[src/rtl/mac1_dot16.sv]
// Two-stage pipelined 16-element dot product: registered lane products, then a registered adder tree.
// Define MAC1_SIGNED_EN for two's-complement elements and a signed result (default build is unsigned).
module mac1_dot16 #(
  parameter int N_ELEM = 16,
  parameter int EW     = 8,
  parameter int SW     = 20
) (
  input  logic                  clk,
  input  logic                  rst,
  input  logic                  in_valid,
  input  logic [EW*N_ELEM-1:0]  p,
  input  logic [EW*N_ELEM-1:0]  w,
  output logic                  out_valid,
  output logic [SW-1:0]         s
);

  localparam int PW = 2 * EW;

`ifdef MAC1_SIGNED_EN
  localparam logic SGN = 1'b1;
`else
  localparam logic SGN = 1'b0;
`endif

  logic [PW-1:0]   prod_c [N_ELEM];
  logic [PW-1:0]   prod_q [N_ELEM];
  logic            v1;

  logic [PW:0]     l1 [8];
  logic [PW+1:0]   l2 [4];
  logic [PW+2:0]   l3 [2];
  logic [SW-1:0]   sum_c;

  // Operands are widened to the product width first; the signedness of pe/we
  // decides whether that widening sign- or zero-extends.
  always_comb begin
`ifdef MAC1_SIGNED_EN
    logic signed [EW-1:0] pe;
    logic signed [EW-1:0] we;
`else
    logic [EW-1:0] pe;
    logic [EW-1:0] we;
`endif
    pe = '0;
    we = '0;
    for (int unsigned i = 0; i < N_ELEM; i++) begin
      pe        = p[EW*i +: EW];
      we        = w[EW*i +: EW];
      prod_c[i] = (PW)'(pe) * (PW)'(we);
    end
  end

  always_ff @(posedge clk or posedge rst) begin
    if (rst) begin
      for (int unsigned i = 0; i < N_ELEM; i++) prod_q[i] <= '0;
      v1 <= 1'b0;
    end else begin
      for (int unsigned i = 0; i < N_ELEM; i++) prod_q[i] <= prod_c[i];
      v1 <= in_valid;
    end
  end

  // Each tree level grows by one bit; the top bit is extended with the sign only in the signed build.
  always_comb begin
    for (int unsigned i = 0; i < 8; i++)
      l1[i] = {SGN & prod_q[2*i][PW-1], prod_q[2*i]}
            + {SGN & prod_q[2*i+1][PW-1], prod_q[2*i+1]};
    for (int unsigned i = 0; i < 4; i++)
      l2[i] = {SGN & l1[2*i][PW], l1[2*i]} + {SGN & l1[2*i+1][PW], l1[2*i+1]};
    for (int unsigned i = 0; i < 2; i++)
      l3[i] = {SGN & l2[2*i][PW+1], l2[2*i]} + {SGN & l2[2*i+1][PW+1], l2[2*i+1]};
    sum_c = {SGN & l3[0][PW+2], l3[0]} + {SGN & l3[1][PW+2], l3[1]};
  end

  always_ff @(posedge clk or posedge rst) begin
    if (rst) begin
      s         <= '0;
      out_valid <= 1'b0;
    end else begin
      s         <= sum_c;
      out_valid <= v1;
    end
  end

endmodule

[config.mk]
export PLATFORM = ihp-sg13g2
export DESIGN_NAME = mac1_dot16
export DESIGN_NICKNAME = d
export VERILOG_FILES = /design/src/rtl/mac1_dot16.sv
export SDC_FILE = /design/constraint.sdc
export NUM_CORES = 2
export LEC_CHECK = 0
export BUFFER_PORTS_ARGS = -buffer_cell sg13g2_buf_4
export CORE_UTILIZATION = 55
export CTS_CLUSTER_DIAMETER = 60
export DETAILED_ROUTE_END_ITERATION = 8
export GPL_TIMING_DRIVEN = 0
export PLACE_DENSITY_LB_ADDON = 0.3
export SLEW_MARGIN = 20
export SYNTH_ARGS = -nofsm -noshare
export SYNTH_HDL_FRONTEND = slang
export SYNTH_SLANG_ARGS = --single-unit
[constraint.sdc]
create_clock -name clk -period 16.3 [get_ports clk]
set_input_delay 1.63 -clock clk [delete_from_list [all_inputs] [get_ports clk]]
set_output_delay 1.63 -clock clk [all_outputs]
set_load 0.005 [all_outputs]
==> results.sh <==
export IMPL_max_slew_worst_pin_slew_ns=0.458
export IMPL_crit_buf_inv=6
export IMPL_slowest_delay_ns=0.22
export IMPL_syn_area_per_cell_um2=10.9
export IMPL_first_global_vias=55600
export IMPL_grt_antenna_before_repair=4
export IMPL_dr_wl_metal3_mm=91.5
export IMPL_grt_ovfl_total=0
export IMPL_dieHeight_um=465
export IMPL_multi_input_area_mm2=0.0781
export IMPL_io_buffers=44
export IMPL_cts_resized=0
export IMPL_antenna_left=0
export IMPL_gp_congestion=0.513
export IMPL_path_clk_slew_ns=0.02
export IMPL_worst_path_max_delay_cell="xnor2_1"
export IMPL_routed_wirelength_mm=221
export IMPL_worst_path_dominant_cell_family="simple AND/OR/NAND/NOR gates"
export IMPL_finalSetupTns_ns=0
export IMPL_grt_start_max_net_pins=9
export IMPL_die_area_mm2=0.216
export IMPL_vias=59300
export IMPL_taps=0
export IMPL_arrival_ns=5.25
export IMPL_cts_sinks=278
export IMPL_status="complete, no violations"
export IMPL_drc=0
export IMPL_drv_cap=0
export IMPL_critPathMostFrequentCell="o21ai_1"
export IMPL_drt_vias_per_instance=6.11
export IMPL_synth_ff_type="dfrbpq_1"
export IMPL_drtPass1Iterations=5
export IMPL_placed_area_mm2=0.104
export IMPL_hpwl_mm=187
export IMPL_fin_crit_ns=5.13
export IMPL_cts_path_max_buffers=3
export IMPL_ys_types=37
export IMPL_synth_seq_cells=278
export IMPL_path_max_fanout=8
export IMPL_initial_utilization_pct=55.4
export IMPL_synth_warnings=1
export IMPL_num_fill_cells=10800
export IMPL_pin_count=280
export IMPL_wl_metal2_mm=114
export IMPL_period_share_pct=31.5
export IMPL_syn_to_final_growth_pct=5.89
export IMPL_finalSetupViolCount=0
export IMPL_placementRows=113
export IMPL_drive_gt1_share_pct=3.41
export IMPL_finalInstanceArea_mm2=0.108
export IMPL_core_region_area_mm2=0.183
export IMPL_syn_inst=9289
export IMPL_hold_buffers=0
export IMPL_yosysSeqAreaShare_pct=13.4
export IMPL_skew_ns=0.00771
export IMPL_synth_nets=9548
export IMPL_fmax_mhz=195
export IMPL_min_from="v1$_DFF_PP0_"
export IMPL_netlist_area_mm2=0.102
export IMPL_routed_wl_metal4_mm=15.3
export IMPL_grt_pass1_wl_mm=349
export IMPL_max_slew_margin_pct=81.8
export IMPL_clk_latency_ns=0.29
export IMPL_cts_max_level=3
export IMPL_cts_tree="built"
export IMPL_end_kind="flip-flop"
export IMPL_crit_start="w[3]"
export IMPL_drt_iter0_markers=4216
export IMPL_r2r_start="prod_q[162]$_DFF_PP0_"
export IMPL_start_kind="input pin"
export IMPL_critical_path_class="input pin to flip-flop"
export IMPL_hp_class="flip-flop to flip-flop"
export IMPL_hold_violations=0
export IMPL_seq_area_mm2=0.0136
export IMPL_wl_per_cell_um=22.8
export IMPL_die_w_um=465
export IMPL_cts_setup_buffers=0
export IMPL_rsz0062_at_grt="no"
export IMPL_drv_fanout=0
export IMPL_maxSlewViolCount=0
export IMPL_grtUsageTotal_pct=12.9
export IMPL_required_ns=16.42
export IMPL_cts_root_buf="buf_16"
export IMPL_cts_made_buffers=56
export IMPL_nNetsFinal=9935
==> cell usage after synthesis (103+ instances only) <==
| master | n | area (um^2) |
|---|---|---|
| nor2_1 | 757 | 5490 |
| and2_1 | 355 | 3220 |
| inv_1 | 241 | 1310 |
| buf_2 | 148 | 1340 |
| nor2b_1 | 167 | 1520 |
| or2_1 | 268 | 2430 |
| buf_1 | 873 | 6340 |
| o21ai_1 | 998 | 9050 |
| nand2_1 | 1558 | 11300 |
| nand2b_1 | 249 | 2260 |
| a21oi_1 | 527 | 4780 |
| a22oi_1 | 209 | 2270 |
| xor2_1 | 446 | 6470 |
| nand3_1 | 154 | 1400 |
| xnor2_1 | 1419 | 20600 |
| dfrbpq_1 | 278 | 13600 |
| a21o_1 | 191 | 2430 |
| nor3_1 | 103 | 934 |
==> through the flow <==
step / util (%) / cells / setup WS, ns / hold WS, ns
6_report: 58.7 / 9706 / 11.17 / 0.193
5_1_grt: 58.6 / 9702 / 10.94 / 0.195
4_1_cts: 58.6 / 9701 / 11.27 / 0.195
3_5_place_dp: 56.9 / 9618 / 11.02 / 0.189
3_3_place_gp: 55.7 / 9333 / 7.81 / 0.186
2_1_floorplan: - / 9289 / 9.77 / 0.184
==> placed cells by master (no fill, tap or decap), types with 2 or more instances in the layout <==
cell	n
inv_4	3
nor2_2	6
nand4_1	67
xnor2_1	1419
or2_1	268
buf_16	68
antennanp	5
buf_8	26
and2_1	355
buf_2	148
nand3_1	154
nor2_1	757
xor2_1	446
inv_2	2
nor2b_1	167
inv_1	248
or3_1	24
buf_1	1158
nor4_1	10
mux2_1	14
nand3b_1	27
and3_1	22
buf_4	72
a21oi_1	527
nand2b_1	249
o21ai_1	998
and4_1	18
a21o_1	191
a221oi_1	95
a22oi_1	209
nor3_1	103
nand2_1	1558
dfrbpq_1	278
or4_1	8
==> cell type report <==
cell class / instances / area share, %
repair buffers: 329 / 2.52
multi-input cells: 7698 / 72.6
plain buffers: 1071 / 7.99
clock inverters: 11 / 0.0725
inverters: 242 / 1.23
diodes: 5 / 0.0253
flip-flops and latches: 278 / 12.7
clock buffers: 72 / 2.95
==> sequential cells by signal, indices dropped and copies added, names as in the netlist <==
name and count:
out_valid 1, prod_q 256, s 20, v1 1
==> cells by family after synthesis <==
logic type             count (synthesis)  synth area share, %
AND/OR/NAND/NOR                     3797                 30.3
AO/OA/AOI/OAI                       2022                 19.6
XOR/XNOR                            1865                 26.6
buffers and inverters               1313                 9.76
flip-flops                           278                 13.4
multiplexers                          14                0.250
==> final timing paths <==
check	to	slack (ns)	cells after the start
setup / recovery	prod_q[255]$_DFF_PP0_	11.17	28
hold / removal	out_valid$_DFF_PP0_	0.19	0
setup reg to reg	s[15]$_DFF_PP0_	12.30	27
hold reg to reg	out_valid$_DFF_PP0_	0.19	0
max in group asynchronous	prod_q[66]$_DFF_PP0_	13.43	7
min in group asynchronous	prod_q[85]$_DFF_PP0_	2.01	4
==> layer usage <==
layer,vias to the layer above,track usage (%),part of all wire (%)
Metal4,21,0.810,6.9
Metal3,2211,19.4,41
Metal5,-,0,0.054
Metal2,26200,32.4,52
Metal1,30800,-,-
Power is left out: the tool's default activity adds up to more than one toggle a clock period on the data nets, which glitch-free logic cannot reach.
